===== config.mk =====
export PLATFORM = asap7
export DESIGN_NAME = biu_sequencer
export DESIGN_NICKNAME = d
export VERILOG_FILES = /design/src/rtl/biu_sequencer.sv
export SDC_FILE = /design/constraint.sdc
export NUM_CORES = 1
export LEC_CHECK = 0
export BUFFER_PORTS_ARGS = -buffer_cell BUFx4_ASAP7_75t_R
export CAP_MARGIN = 40
export CORE_MARGIN = 2
export CORE_UTILIZATION = 40
export CORNER = WC
export CTS_CLUSTER_DIAMETER = 40
export DETAILED_ROUTE_END_ITERATION = 16
export GPL_TIMING_DRIVEN = 1
export SYNTH_ARGS = -nofsm -noshare
export SYNTH_HDL_FRONTEND = slang
export SYNTH_SLANG_ARGS = --single-unit
export TNS_END_PERCENT = 10

===== constraint.sdc =====
# times in ps, capacitances in fF
create_clock -name clk -period 560 [get_ports clk]
set_input_delay 0 -clock clk [delete_from_list [all_inputs] [get_ports clk]]
set_output_delay 0 -clock clk [all_outputs]
set_load 1 [all_outputs]

===== src/rtl/biu_sequencer.sv =====
// Bus interface sequencer: arbitrates EU data cycles against instruction prefetch
// and splits odd-aligned word accesses into two byte-lane bus cycles.
module biu_sequencer (
    input  logic        clk,
    input  logic        reset,
    input  logic        eu_req,
    input  logic        eu_we,
    input  logic        eu_word,
    input  logic [15:0] eu_addr,
    input  logic [15:0] eu_wdata,
    output logic        eu_ack,
    output logic [15:0] eu_rdata,
    input  logic        q_full,
    input  logic [15:0] q_pfp,
    output logic        q_push,
    output logic [15:0] q_data,
    output logic        q_flush,
    output logic [15:0] q_new_pfp,
    input  logic        flush,
    input  logic [15:0] flush_addr,
    output logic [15:0] mem_addr,
    output logic [1:0]  mem_be,
    output logic        mem_rd,
    output logic        mem_wr,
    output logic [15:0] mem_wdata,
    input  logic [15:0] mem_rdata,
    input  logic        mem_ready
);

    typedef enum logic [1:0] {IDLE, FETCH, EU_LO, EU_HI} state_t;

    state_t      state;
    logic        discard;
    logic        flush_d;
    logic        lat_we;
    logic        lat_word;
    logic [15:0] lat_addr;
    logic [7:0]  lat_wdata_hi;
    logic [7:0]  lo_byte;

    logic        eu_start_c;
    logic        fetch_start_c;
    logic        lat_odd_word_c;
    logic [1:0]  eu_be_c;
    logic [15:0] eu_lane_c;
    logic [15:0] eu_lo_rdata_c;

    assign q_flush   = flush;
    assign q_new_pfp = flush_addr;

    // A pending eu_req is ignored while eu_ack is high: it is the request just served.
    assign eu_start_c     = eu_req && !eu_ack;
    assign fetch_start_c  = !eu_req && !q_full && !flush && !flush_d;
    assign lat_odd_word_c = lat_word && lat_addr[0];

    // First EU bus cycle lanes, computed from the live request on leaving IDLE.
    always_comb begin
        eu_be_c   = 2'b01;
        eu_lane_c = {8'h00, eu_wdata[7:0]};
        if (eu_addr[0]) begin
            eu_be_c   = 2'b10;
            eu_lane_c = {eu_wdata[7:0], 8'h00};
        end else if (eu_word) begin
            eu_be_c   = 2'b11;
            eu_lane_c = eu_wdata;
        end
    end

    // Read return for a single-cycle EU access.
    always_comb begin
        eu_lo_rdata_c = {8'h00, mem_rdata[7:0]};
        if (lat_addr[0])
            eu_lo_rdata_c = {8'h00, mem_rdata[15:8]};
        else if (lat_word)
            eu_lo_rdata_c = mem_rdata;
    end

    always_ff @(posedge clk or posedge reset) begin
        if (reset) begin
            state        <= IDLE;
            discard      <= 1'b0;
            flush_d      <= 1'b0;
            lat_we       <= 1'b0;
            lat_word     <= 1'b0;
            lat_addr     <= 16'h0000;
            lat_wdata_hi <= 8'h00;
            lo_byte      <= 8'h00;
            eu_ack       <= 1'b0;
            eu_rdata     <= 16'h0000;
            q_push       <= 1'b0;
            q_data       <= 16'h0000;
            mem_addr     <= 16'h0000;
            mem_be       <= 2'b00;
            mem_rd       <= 1'b0;
            mem_wr       <= 1'b0;
            mem_wdata    <= 16'h0000;
        end else begin
            flush_d <= flush;
            q_push  <= 1'b0;
            eu_ack  <= 1'b0;
            case (state)
                IDLE: begin
                    discard <= 1'b0;
                    if (eu_start_c) begin
                        state        <= EU_LO;
                        lat_we       <= eu_we;
                        lat_word     <= eu_word;
                        lat_addr     <= eu_addr;
                        lat_wdata_hi <= eu_wdata[15:8];
                        mem_addr     <= eu_addr;
                        mem_be       <= eu_be_c;
                        mem_wdata    <= eu_lane_c;
                        mem_rd       <= !eu_we;
                        mem_wr       <= eu_we;
                    end else if (fetch_start_c) begin
                        state    <= FETCH;
                        mem_addr <= q_pfp;
                        mem_be   <= q_pfp[0] ? 2'b10 : 2'b11;
                        mem_rd   <= 1'b1;
                    end
                end
                FETCH: begin
                    if (flush)
                        discard <= 1'b1;
                    // A flushed fetch still runs to completion but its data is dropped.
                    if (mem_ready) begin
                        state   <= IDLE;
                        mem_rd  <= 1'b0;
                        discard <= 1'b0;
                        q_push  <= !discard && !flush;
                        q_data  <= mem_addr[0] ? {8'h00, mem_rdata[15:8]} : mem_rdata;
                    end
                end
                EU_LO: begin
                    if (mem_ready) begin
                        if (lat_odd_word_c) begin
                            state     <= EU_HI;
                            mem_addr  <= lat_addr + 16'd1;
                            mem_be    <= 2'b01;
                            mem_wdata <= {8'h00, lat_wdata_hi};
                            lo_byte   <= mem_rdata[15:8];
                        end else begin
                            state  <= IDLE;
                            mem_rd <= 1'b0;
                            mem_wr <= 1'b0;
                            eu_ack <= 1'b1;
                            if (!lat_we)
                                eu_rdata <= eu_lo_rdata_c;
                        end
                    end
                end
                EU_HI: begin
                    if (mem_ready) begin
                        state  <= IDLE;
                        mem_rd <= 1'b0;
                        mem_wr <= 1'b0;
                        eu_ack <= 1'b1;
                        if (!lat_we)
                            eu_rdata <= {mem_rdata[7:0], lo_byte};
                    end
                end
                default: state <= IDLE;
            endcase
        end
    end

endmodule


==> reports/qor.yml, run 1 <==
place:
  place_ws_ps: 45.2
  gp_congestion: 0.575
  port_buffers: 142
  place_hpwl_mm: 1.74
yosys:
  ys_seq_area_frac: 0.468
  yosys.cell_types.count: 29
  avgSynthCellArea_um2: 0.138
  synth_ff_type: "DFFASRHQNx1"
  synth_seq_cells: 108
  syn_inst: 634
  yosysWarnings: 1
  synth_area_um2: 87.4
  synth-async-reset-ratio: 1.00
die:
  num_io_pins: 175
  placementRows: 54
  die_w_um: 18.8
  core_area_um2: 214
  die-area_um2: 353
  initial_utilization: 0.408
  die_h_um: 18.8
clock_network:
  htreeDepth: 3
  root_buffer: "BUFx4"
  clkLatencyLatePin_ps: 99
  cts.path.max_buffers: 2
  clk_pin_slew_ps: 44
  numCtsBuffers: 9
  cts_tree: "built"
  cts.sinks: 108
power_and_ir_drop:
  power_leakage_nw: 1150
  seq_power_share: 0.364
  switching_share: 0.368
  irDropWorstVdd_mv: 2.31
  p_clk_frac: 0.090
  p_int_mw: 0.630
  switching_power_mw: 0.367
  pwr_density_cell_nw_per_um2: 8410
  combPwrFrac: 0.546
timing:
  finalCritPeriodShare: 0.937
  setup_viol: 0
  grt_setup_unrepaired: "no"
  clock.fmax_ghz: 1.91
  slew_headroom: 0.160
  postLayoutSetupSlackWorst_ps: 35.3
  slew_viol_final: 0
  worst_pin_slew_ps: 269
  finClkSkew_ps: 8.18
  finalSetupTns_ps: 0
  hold_viol: 0
  min_period_ps: 525
routing:
  vias_per_cell: 6.56
  drt_iter0_drc: 171
  dr.pass1.iters: 4
  drtAntennaViolNets: 0
  routedWlPerCell_um: 2.14
  num_vias: 7277
  post-route-drc-count: 0
  wl_mm: 2.37
critical_path:
  cp.required_ps: 627
  startpoint: "state[0]"
  rr_endpoint: "mem_addr[12]"
  crit_fanout: 16
  cp-end-kind: "register"
  r2r_slack_ps: 35
  worstPathArrival_ps: 592
  r2r_start: "state[0]"
  critPathKind: "reg2reg"
  startpoint_type: "register"
  cp-endpoint: "mem_addr[12]"
  rr_worst_depth: 5
job:
  cap_violations: 0
global_routing:
  grt_pass1_vias: 6735
  grt_usage: 0.0804
  grt_pass1_wl_mm: 3.61
  grt_max_degree: 71
  grt_overflow: 0
final_layout:
  final_common_cell: "BUFx2"
  final_core_util: 0.554
  mostFrequentLayoutCells: "BUFx2 (162), BUFx4 (151), DFFASRHQNx1 (108), TIEHIx1 (108), INVx1 (96)"
  layout-drive-gt1-share: 0.420
  areaGrowthSynthToFinish_pct: 35.8
  nets: 1085
  num_antenna_cells: 0
min_path:
  hold_class: "in2out"
run_status:
  status: "completed"
[registers in the layout (all words and copies together), names as in the netlist, 2 cells and up]
signal        flops
eu_rdata         16
lat_addr         16
mem_addr         16
mem_wdata        16
q_data           16
lat_wdata_hi      8
lo_byte           8
mem_be            2
state             2
[worst min path at each step]
| stage | start | endpoint | slack (ps) | cells past startpoint |
|---|---|---|---|---|
| global placement | flush_addr[12] | q_new_pfp[12] | 0.02 | 0 |
| finish | flush_addr[14] | q_new_pfp[14] | 0.02 | 0 |
| global route | flush_addr[7] | q_new_pfp[7] | 0.02 | 0 |
| CTS | flush_addr[12] | q_new_pfp[12] | 0.02 | 0 |
| floorplan | flush | flush_d | -19 | 0 |
| detailed placement | flush_addr[12] | q_new_pfp[12] | 0.02 | 0 |
[power groups by stage]
stage / Clock [mW] / Sequential (mW) / Combinational (mW)
finish: 0.0898 / 0.363 / 0.545
global route: 0.0971 / 0.369 / 0.575
CTS: 0.0914 / 0.363 / 0.548
detailed placement: 0 / 0.369 / 0.512
global placement: 0 / 0.368 / 0.508
floorplan: 0 / 0.358 / 0.378
[cells in the mapped netlist (all sizes together), types with 7 or more instances]
| cell | count | area [um2] |
|---|---|---|
| AOI211 | 10 | 1.75 |
| AO221 | 10 | 1.46 |
| XNOR2 | 7 | 1.17 |
| BUF | 59 | 4.48 |
| INV | 97 | 4.24 |
| AO21 | 64 | 5.60 |
| OR3 | 18 | 1.57 |
| NAND2 | 65 | 5.74 |
| AND3 | 52 | 4.55 |
| OR4 | 8 | 0.816 |
| OA21 | 46 | 4.69 |
| AOI21 | 28 | 3.27 |
| OA211 | 37 | 4.32 |
| DFFASRHQN | 108 | 40.9 |
[critical path: stages (launching register included)]
cell and delay (ps):
DFFASRHQNx1 144, NAND2x1 39, INVx1 48, AOI211x1 117, OA211x2 121, AOI21x1 22
[timing repair]
item / in CTS / in global routing
setup endpoints to repair: 0 / 0
endpoints found under the hold margin: 163 / 10
resized for setup: 0 / 0
hold buffers: 139 / 10
setup buffers: 0 / 0
[metal layers]
metal  up-vias  GRT usage  wire length (um)  part of all wire
M7           -          0                 0                 0
M6           0   0.000351                 0                 0
M5           4     0.0258               108             0.045
M4          99     0.0308               259              0.11
M3         462      0.159              1140              0.48
M2        3983      0.178               865              0.36
M1        2729          -                 -                 -
[layout make-up]
| cell class | count | area (um2) |
|---|---|---|
| Clock inverter | 5 | 0.452 |
| Multi-Input combinational cell | 369 | 37.7 |
| Inverter | 97 | 4.29 |
| Sequential cell | 108 | 40.9 |
| Tap cell | 108 | 3.15 |
| Clock buffer | 11 | 1.06 |
| Fill cell | 1210 | 95.4 |
| Tie cell | 108 | 4.72 |
| Timing Repair Buffer | 304 | 26.4 |
[kinds of logic after synthesis]
logic type	Yosys count	synth area share
and+or+nand+nor	156	0.158
other	1	0.000500
xor gates and xnor gates	8	0.0152
AOI/OAI and AO/OA	205	0.258
DFF	108	0.468
buffers and inverters	156	0.0997
[metrics by stage]
stage                     hold slack, ps  cells  total power, mW  cell area (um2)
after floorplan                    -18.9    741            0.736             92.1
after global placement            0.0207    945            0.876              106
after detailed placement          0.0207    945            0.881              106
after CTS                         0.0207   1100             1.00              118
after global routing              0.0241   1110             1.04              119
final                             0.0219   1110            0.998              119
(Power assumes the default switching activity.)
==> run 2: changes to the inputs <==
Settings changed: CORE_UTILIZATION 40 to 55, PLACE_DENSITY from default to 0.83.
==> reports/qor.yml, run 2 (synthesis results as in run 1) <==
run_status:
  status: "completed"
die:
  num_io_pins: 175  # unchanged
  core_area_um2: 156  # -27%
  die_w_um: 16.6  # -12%
  die-area_um2: 276  # -22%
  placementRows: 46  # -15%
  die_h_um: 16.6  # -12%
  initial_utilization: 0.562  # +0.154
timing:
  grt_setup_unrepaired: "no"
  setup_viol: 0  # unchanged
  finalCritPeriodShare: 0.952  # +0.0154
  postLayoutSetupSlackWorst_ps: 26.7  # -8.61 ps
  clock.fmax_ghz: 1.88  # -1.6%
  slew_headroom: 0.186  # +0.0251
  hold_viol: 0  # unchanged
  worst_pin_slew_ps: 261  # -8.03 ps
  finalSetupTns_ps: 0  # unchanged
  min_period_ps: 533  # +8.61 ps
  finClkSkew_ps: 8.20  # +0.0264 ps
  slew_viol_final: 0  # unchanged
critical_path:
  worst-path-buf-inv: 1  # unchanged
  path_delay_family: "compound AO/OA/AOI/OAI gates"
  critPathKind: "reg2reg"
  critPathMaxStageDelay_ps: 138  # -6 ps
  cp_cell_sequence: "INVx1, AND2x2, NAND2x1, AO21x1, AO21x1"
  critical_path.most_common_cell: "AO21x1"
  worstPathArrival_ps: 605  # +13 ps
  rr_worst_depth: 5  # unchanged
  startpoint_type: "register"
  cp_slowest_cell: "DFFASRHQNx1"
  cp-end-kind: "register"
  crit_fanout: 16  # unchanged
  cp.required_ps: 631  # +4 ps
  crit_cells: 5  # unchanged
power_and_ir_drop:
  power_leakage_nw: 1170  # +1.2%
  pwr_density_cell_nw_per_um2: 8610  # +2.5%
  report.power.total_mw: 1.02  # +2.7%
  irDropWorstVdd_mv: 2.53  # +9.4%
final_layout:
  fin_cells: 1099  # -0.99%
  num_antenna_cells: 0  # unchanged
  final_common_cell: "BUFx2"
  areaGrowthSynthToFinish_pct: 36.1
  ff_latch_area_um2: 40.9  # unchanged
  multi_input_area_um2: 37.7  # unchanged
  fillCellCount: 700  # -42%
  layout-drive-gt1-share: 0.423  # +0.00288
  mostFrequentLayoutCells: "BUFx2 (163), BUFx4 (151), DFFASRHQNx1 (108), TIEHIx1 (108), INVx1 (96)"
  nets: 1090  # +0.46%
place:
  post-place-cells: 929  # -1.7%
  place_ws_ps: 44.0  # -1.24 ps
  gp_congestion: 0.592  # +2.9%
  place_hpwl_mm: 1.61  # -7.3%
  port_buffers: 142  # unchanged
min_path:
  holdPathStages: 0  # unchanged
  hold_class: "in2out"
routing:
  num_vias: 7618  # +4.7%
  wl_mm: 2.41  # +1.6%
  vias_per_cell: 6.93  # +5.7%
  routedWlPerCell_um: 2.19  # +2.6%
  dr.pass1.iters: 5  # +1
  drt_iter0_drc: 186  # +8.8%
  post-route-drc-count: 0  # unchanged
  drtAntennaViolNets: 0  # unchanged
global_routing:
  grt_pass1_wl_mm: 3.71  # +2.9%
  grtUsagem4: 0.0330  # +0.00220
  grt_util_m2: 0.209  # +0.0314
  m3_usage: 0.221  # +0.0618
  grt_usage: 0.103  # +0.0227
  grt_overflow: 0  # unchanged
  grt_pass1_vias: 7026  # +4.3%
  grt_max_degree: 73  # +2.8%
  grt.busiest_layer: "M3"
clock_network:
  cts.sinks: 108  # unchanged
  clkLatencyLatePin_ps: 100  # about the same
  clk_pin_slew_ps: 46  # +2 ps
  numCtsBuffers: 9  # unchanged
  root_buffer: "BUFx4"
  cts_tree: "built"
  cts_resized: 0  # unchanged
  cts.path.max_buffers: 2  # unchanged
  htreeDepth: 3  # unchanged
job:
  cap_violations: 0  # unchanged
-- run 2: cell types whose count changed in the layout (fill, tap and decap cells not counted), sizes merged --
cell	previous run	this run
BUF	315	321
INV	102	101
-- run 2: final cells by class --
type | instances | area share
multi-input cells | 369 | 0.317
tie cells | 108 | 0.0397
clock buffers | 12 | 0.0126
repair buffers | 309 | 0.225
inverters | 97 | 0.0360
clock inverters | 4 | 0.00294
flip-flops and latches | 108 | 0.344
well taps | 92 | 0.0225
-- run 2: worst paths after layout --
path	startpoint	end	slack, ps
setup / recovery	state[1]	mem_wdata[12]	27
hold / removal	flush_addr[6]	q_new_pfp[6]	0.02
setup reg to reg	state[1]	mem_wdata[12]	27
hold reg to reg	mem_wdata[5]	mem_wdata[5]	83
max in group asynchronous	reset	q_data[6]	373
min in group asynchronous	reset	q_push	17
-- run 2: worst reg2reg max path, stage by stage (launching register included) --
cell         delay [ps]
DFFASRHQNx1         138
INVx1                64
AND2x2               73
NAND2x1              44
AO21x1              125
AO21x1               62
-- run 2: per-stage QoR --
stage,hold WS (ps),util,area [um2]
2_1_floorplan,-18.9,-,92.1
3_3_place_gp,0.0207,0.681,106
3_5_place_dp,0.0207,0.681,106
4_1_cts,0.0207,0.762,119
5_1_grt,0.0243,0.765,119
6_report,0.0208,0.765,119
-- run 2: power by group --
group | switching [mW] | total [mW] | internal (mW)
sequential | 0.0630 | 0.366 | 0.302
combinational | 0.254 | 0.558 | 0.302
clock | 0.0594 | 0.102 | 0.0422
total | 0.377 | 1.02 | 0.647
-- run 2: what timing repair did --
| action | in CTS | in global routing |
|---|---|---|
| endpoints found under the hold margin | 169 | 5 |
| hold buffers | 149 | 5 |
| setup buffers | 0 | 0 |
-- run 2: routing by layer --
metal	routed length (um)	vias up
M1	-	2740
M2	711	4038
M3	1250	698
M4	329	132
M5	116	10
M6	4	0
M7	0	-
==> run 3: changes to the inputs <==
Clock period 560 ps to 550 ps, I/O delays scaled along.
==> reports/qor.yml, run 3 (synthesis results as in run 1) <==
run_status:
  status: "completed"
routing:
  wl_mm: 2.36  # -2.0%
  routedWlPerCell_um: 2.15  # -2.2%
  num_vias: 7530  # -1.2%
  drt-m2-wl_um: 728  # +2.4%
  vias_per_cell: 6.84  # -1.3%
  drtAntennaViolNets: 0  # unchanged
  wl_m3_mm: 1.21  # -3.4%
  drt_iter0_drc: 248  # +33%
  dr.max_layer_used: "M6"
  route.m4.wl_um: 313  # -4.9%
  post-route-drc-count: 0  # unchanged
  dr.pass1.iters: 4  # -1
global_routing:
  grt_pass1_vias: 7081  # +0.78%
  grt_overflow: 0  # unchanged
  grt_usage: 0.101  # -0.00174
  grt_max_degree: 59  # -19%
  grt_pass1_wl_mm: 3.67  # -1.3%
die:
  initial_utilization: 0.562  # unchanged
  die-area_um2: 276  # unchanged
  die_h_um: 16.6  # unchanged
  num_io_pins: 175  # unchanged
  placementRows: 46  # unchanged
  core_area_um2: 156  # unchanged
  die_w_um: 16.6  # unchanged
final_layout:
  final_common_cell: "BUFx2"
  areaGrowthSynthToFinish_pct: 36.0  # about the same
  final_area_um2: 119  # about the same
  num_antenna_cells: 0  # unchanged
  nets: 1092  # +0.18%
  layout-drive-gt1-share: 0.424  # +0.00114
  fillCellCount: 717  # +2.4%
  fin_cells: 1101  # +0.18%
  mostFrequentLayoutCells: "BUFx2 (168), BUFx4 (151), DFFASRHQNx1 (108), TIEHIx1 (108), INVx1 (96)"
critical_path:
  rr_worst_depth: 6  # +1
  critPathKind: "reg2reg"
  r2r_slack_ps: 20  # -7 ps
  cp.required_ps: 623  # -9 ps
  cp-end-kind: "register"
  crit_fanout: 17  # +1
  startpoint_type: "register"
  r2r_start: "state[1]"
  worstPathArrival_ps: 603  # -2 ps
  rr_endpoint: "lo_byte[4]"
timing:
  hold_viol: 0  # unchanged
  setup_viol: 0  # unchanged
  postLayoutSetupSlackWorst_ps: 19.9  # -6.82 ps
  finalSetupTns_ps: 0  # unchanged
  slew_headroom: 0.156  # -0.0294
  min_period_ps: 530  # -3.18 ps
  grt_setup_unrepaired: "no"
  finalCritPeriodShare: 0.964  # +0.0115
  worst_pin_slew_ps: 270  # +9.41 ps
  slew_viol_final: 0  # unchanged
  finClkSkew_ps: 7.73  # -0.471 ps
  clock.fmax_ghz: 1.89  # +0.60%
power_and_ir_drop:
  switching_power_mw: 0.377  # +0.16%
  combPwrFrac: 0.544  # about the same
  report.power.total_mw: 1.03  # +0.86%
  p_int_mw: 0.655  # +1.3%
  irDropWorstVdd_mv: 2.46  # -2.9%
  switching_share: 0.365  # -0.00255
  seq_power_share: 0.363  # +0.006
  p_clk_frac: 0.093  # -0.006
  pwr_density_cell_nw_per_um2: 8690  # +0.91%
  power_leakage_nw: 1170  # -0.26%
place:
  port_buffers: 142  # unchanged
  dpl_cell_area_um2: 106  # +0.12%
  post-place-cells: 931  # +0.22%
  place_hpwl_mm: 1.64  # +1.4%
  place_ws_ps: 33.9  # -10.1 ps
  gp_congestion: 0.594  # +0.30%
min_path:
  hold_class: "in2out"
  min-delay-start: "flush_addr[6]"
  hold-path-endpoint: "q_new_pfp[6]"
  holdPathStages: 0  # unchanged
clock_network:
  cts.sinks: 108  # unchanged
  clkLatencyLatePin_ps: 100  # about the same
  clk_pin_slew_ps: 43  # -3 ps
  numCtsBuffers: 9  # unchanged
  cts.path.max_buffers: 2  # unchanged
  cts_setup_buffers: 0  # unchanged
  cts_tree: "built"
  root_buffer: "BUFx4"
  htreeDepth: 3  # unchanged
job:
  cap_violations: 0  # unchanged
-- run 3: cell count changes in the layout (fill, tap and decap cells not counted), sizes merged --
| cell | previous run | this run |
|---|---|---|
| BUF | 321 | 324 |
| INV | 101 | 100 |
-- run 3: repair_timing --
item	CTS	global route
hold buffers	146	8
gates resized for setup	0	0
endpoints found under the hold margin	154	8
-- run 3: final cells by class --
cell class	instances	area [um2]	area share
tie	108	4.72	0.0397
inverter	97	4.29	0.0360
clock buffer	13	1.41	0.0119
sequential	108	40.9	0.344
multi-input combinational	369	37.7	0.317
clock inverter	3	0.248	0.00208
tap	92	2.68	0.0226
timing repair buffer	311	26.9	0.226
-- run 3: per-stage QoR --
| stage | hold slack [ps] | util |
|---|---|---|
| final | 0.0208 | 0.764 |
| after global routing | 0.0243 | 0.764 |
| after CTS | 0.0207 | 0.760 |
| after detailed placement | 0.0207 | 0.681 |
| after global placement | 0.0207 | 0.681 |
| after floorplan | -18.9 | - |
-- run 3: worst max-delay path: stages (launching register included) --
cell and delay [ps]:
DFFASRHQNx1 141, INVx1 70, NAND2x1 34, OR4x1 142, NAND2x1 44, OA21x2 40
BUFx2 28
-- run 3: worst max path at each step --
stage | slack, ps | startpoint | cells after the start | end
finish | 20 | state[1] | 6 | lo_byte[4]
global route | 8 | state[0] | 5 | mem_addr[12]
CTS | 27 | state[1] | 6 | lo_byte[6]
detailed placement | 34 | state[1] | 5 | mem_wdata[14]
global placement | 50 | state[1] | 5 | mem_wdata[12]
floorplan | 42 | reset | 1 | discard
-- run 3: layer usage --
metal / up-vias / track usage
M1: 2742 / -
M2: 3999 / 0.208
M3: 649 / 0.214
M4: 130 / 0.0324
M5: 10 / 0.0376
M6: 0 / 0.000667
M7: - / 0
-- run 3: power by group through the flow --
stage               combinational (mW)  sequential, mW  clock, mW
floorplan                        0.385           0.364          0
CTS                              0.560           0.374     0.0959
detailed placement               0.517           0.380          0
finish                           0.562           0.376     0.0960
global route                     0.590           0.380      0.101
global placement                 0.508           0.378          0
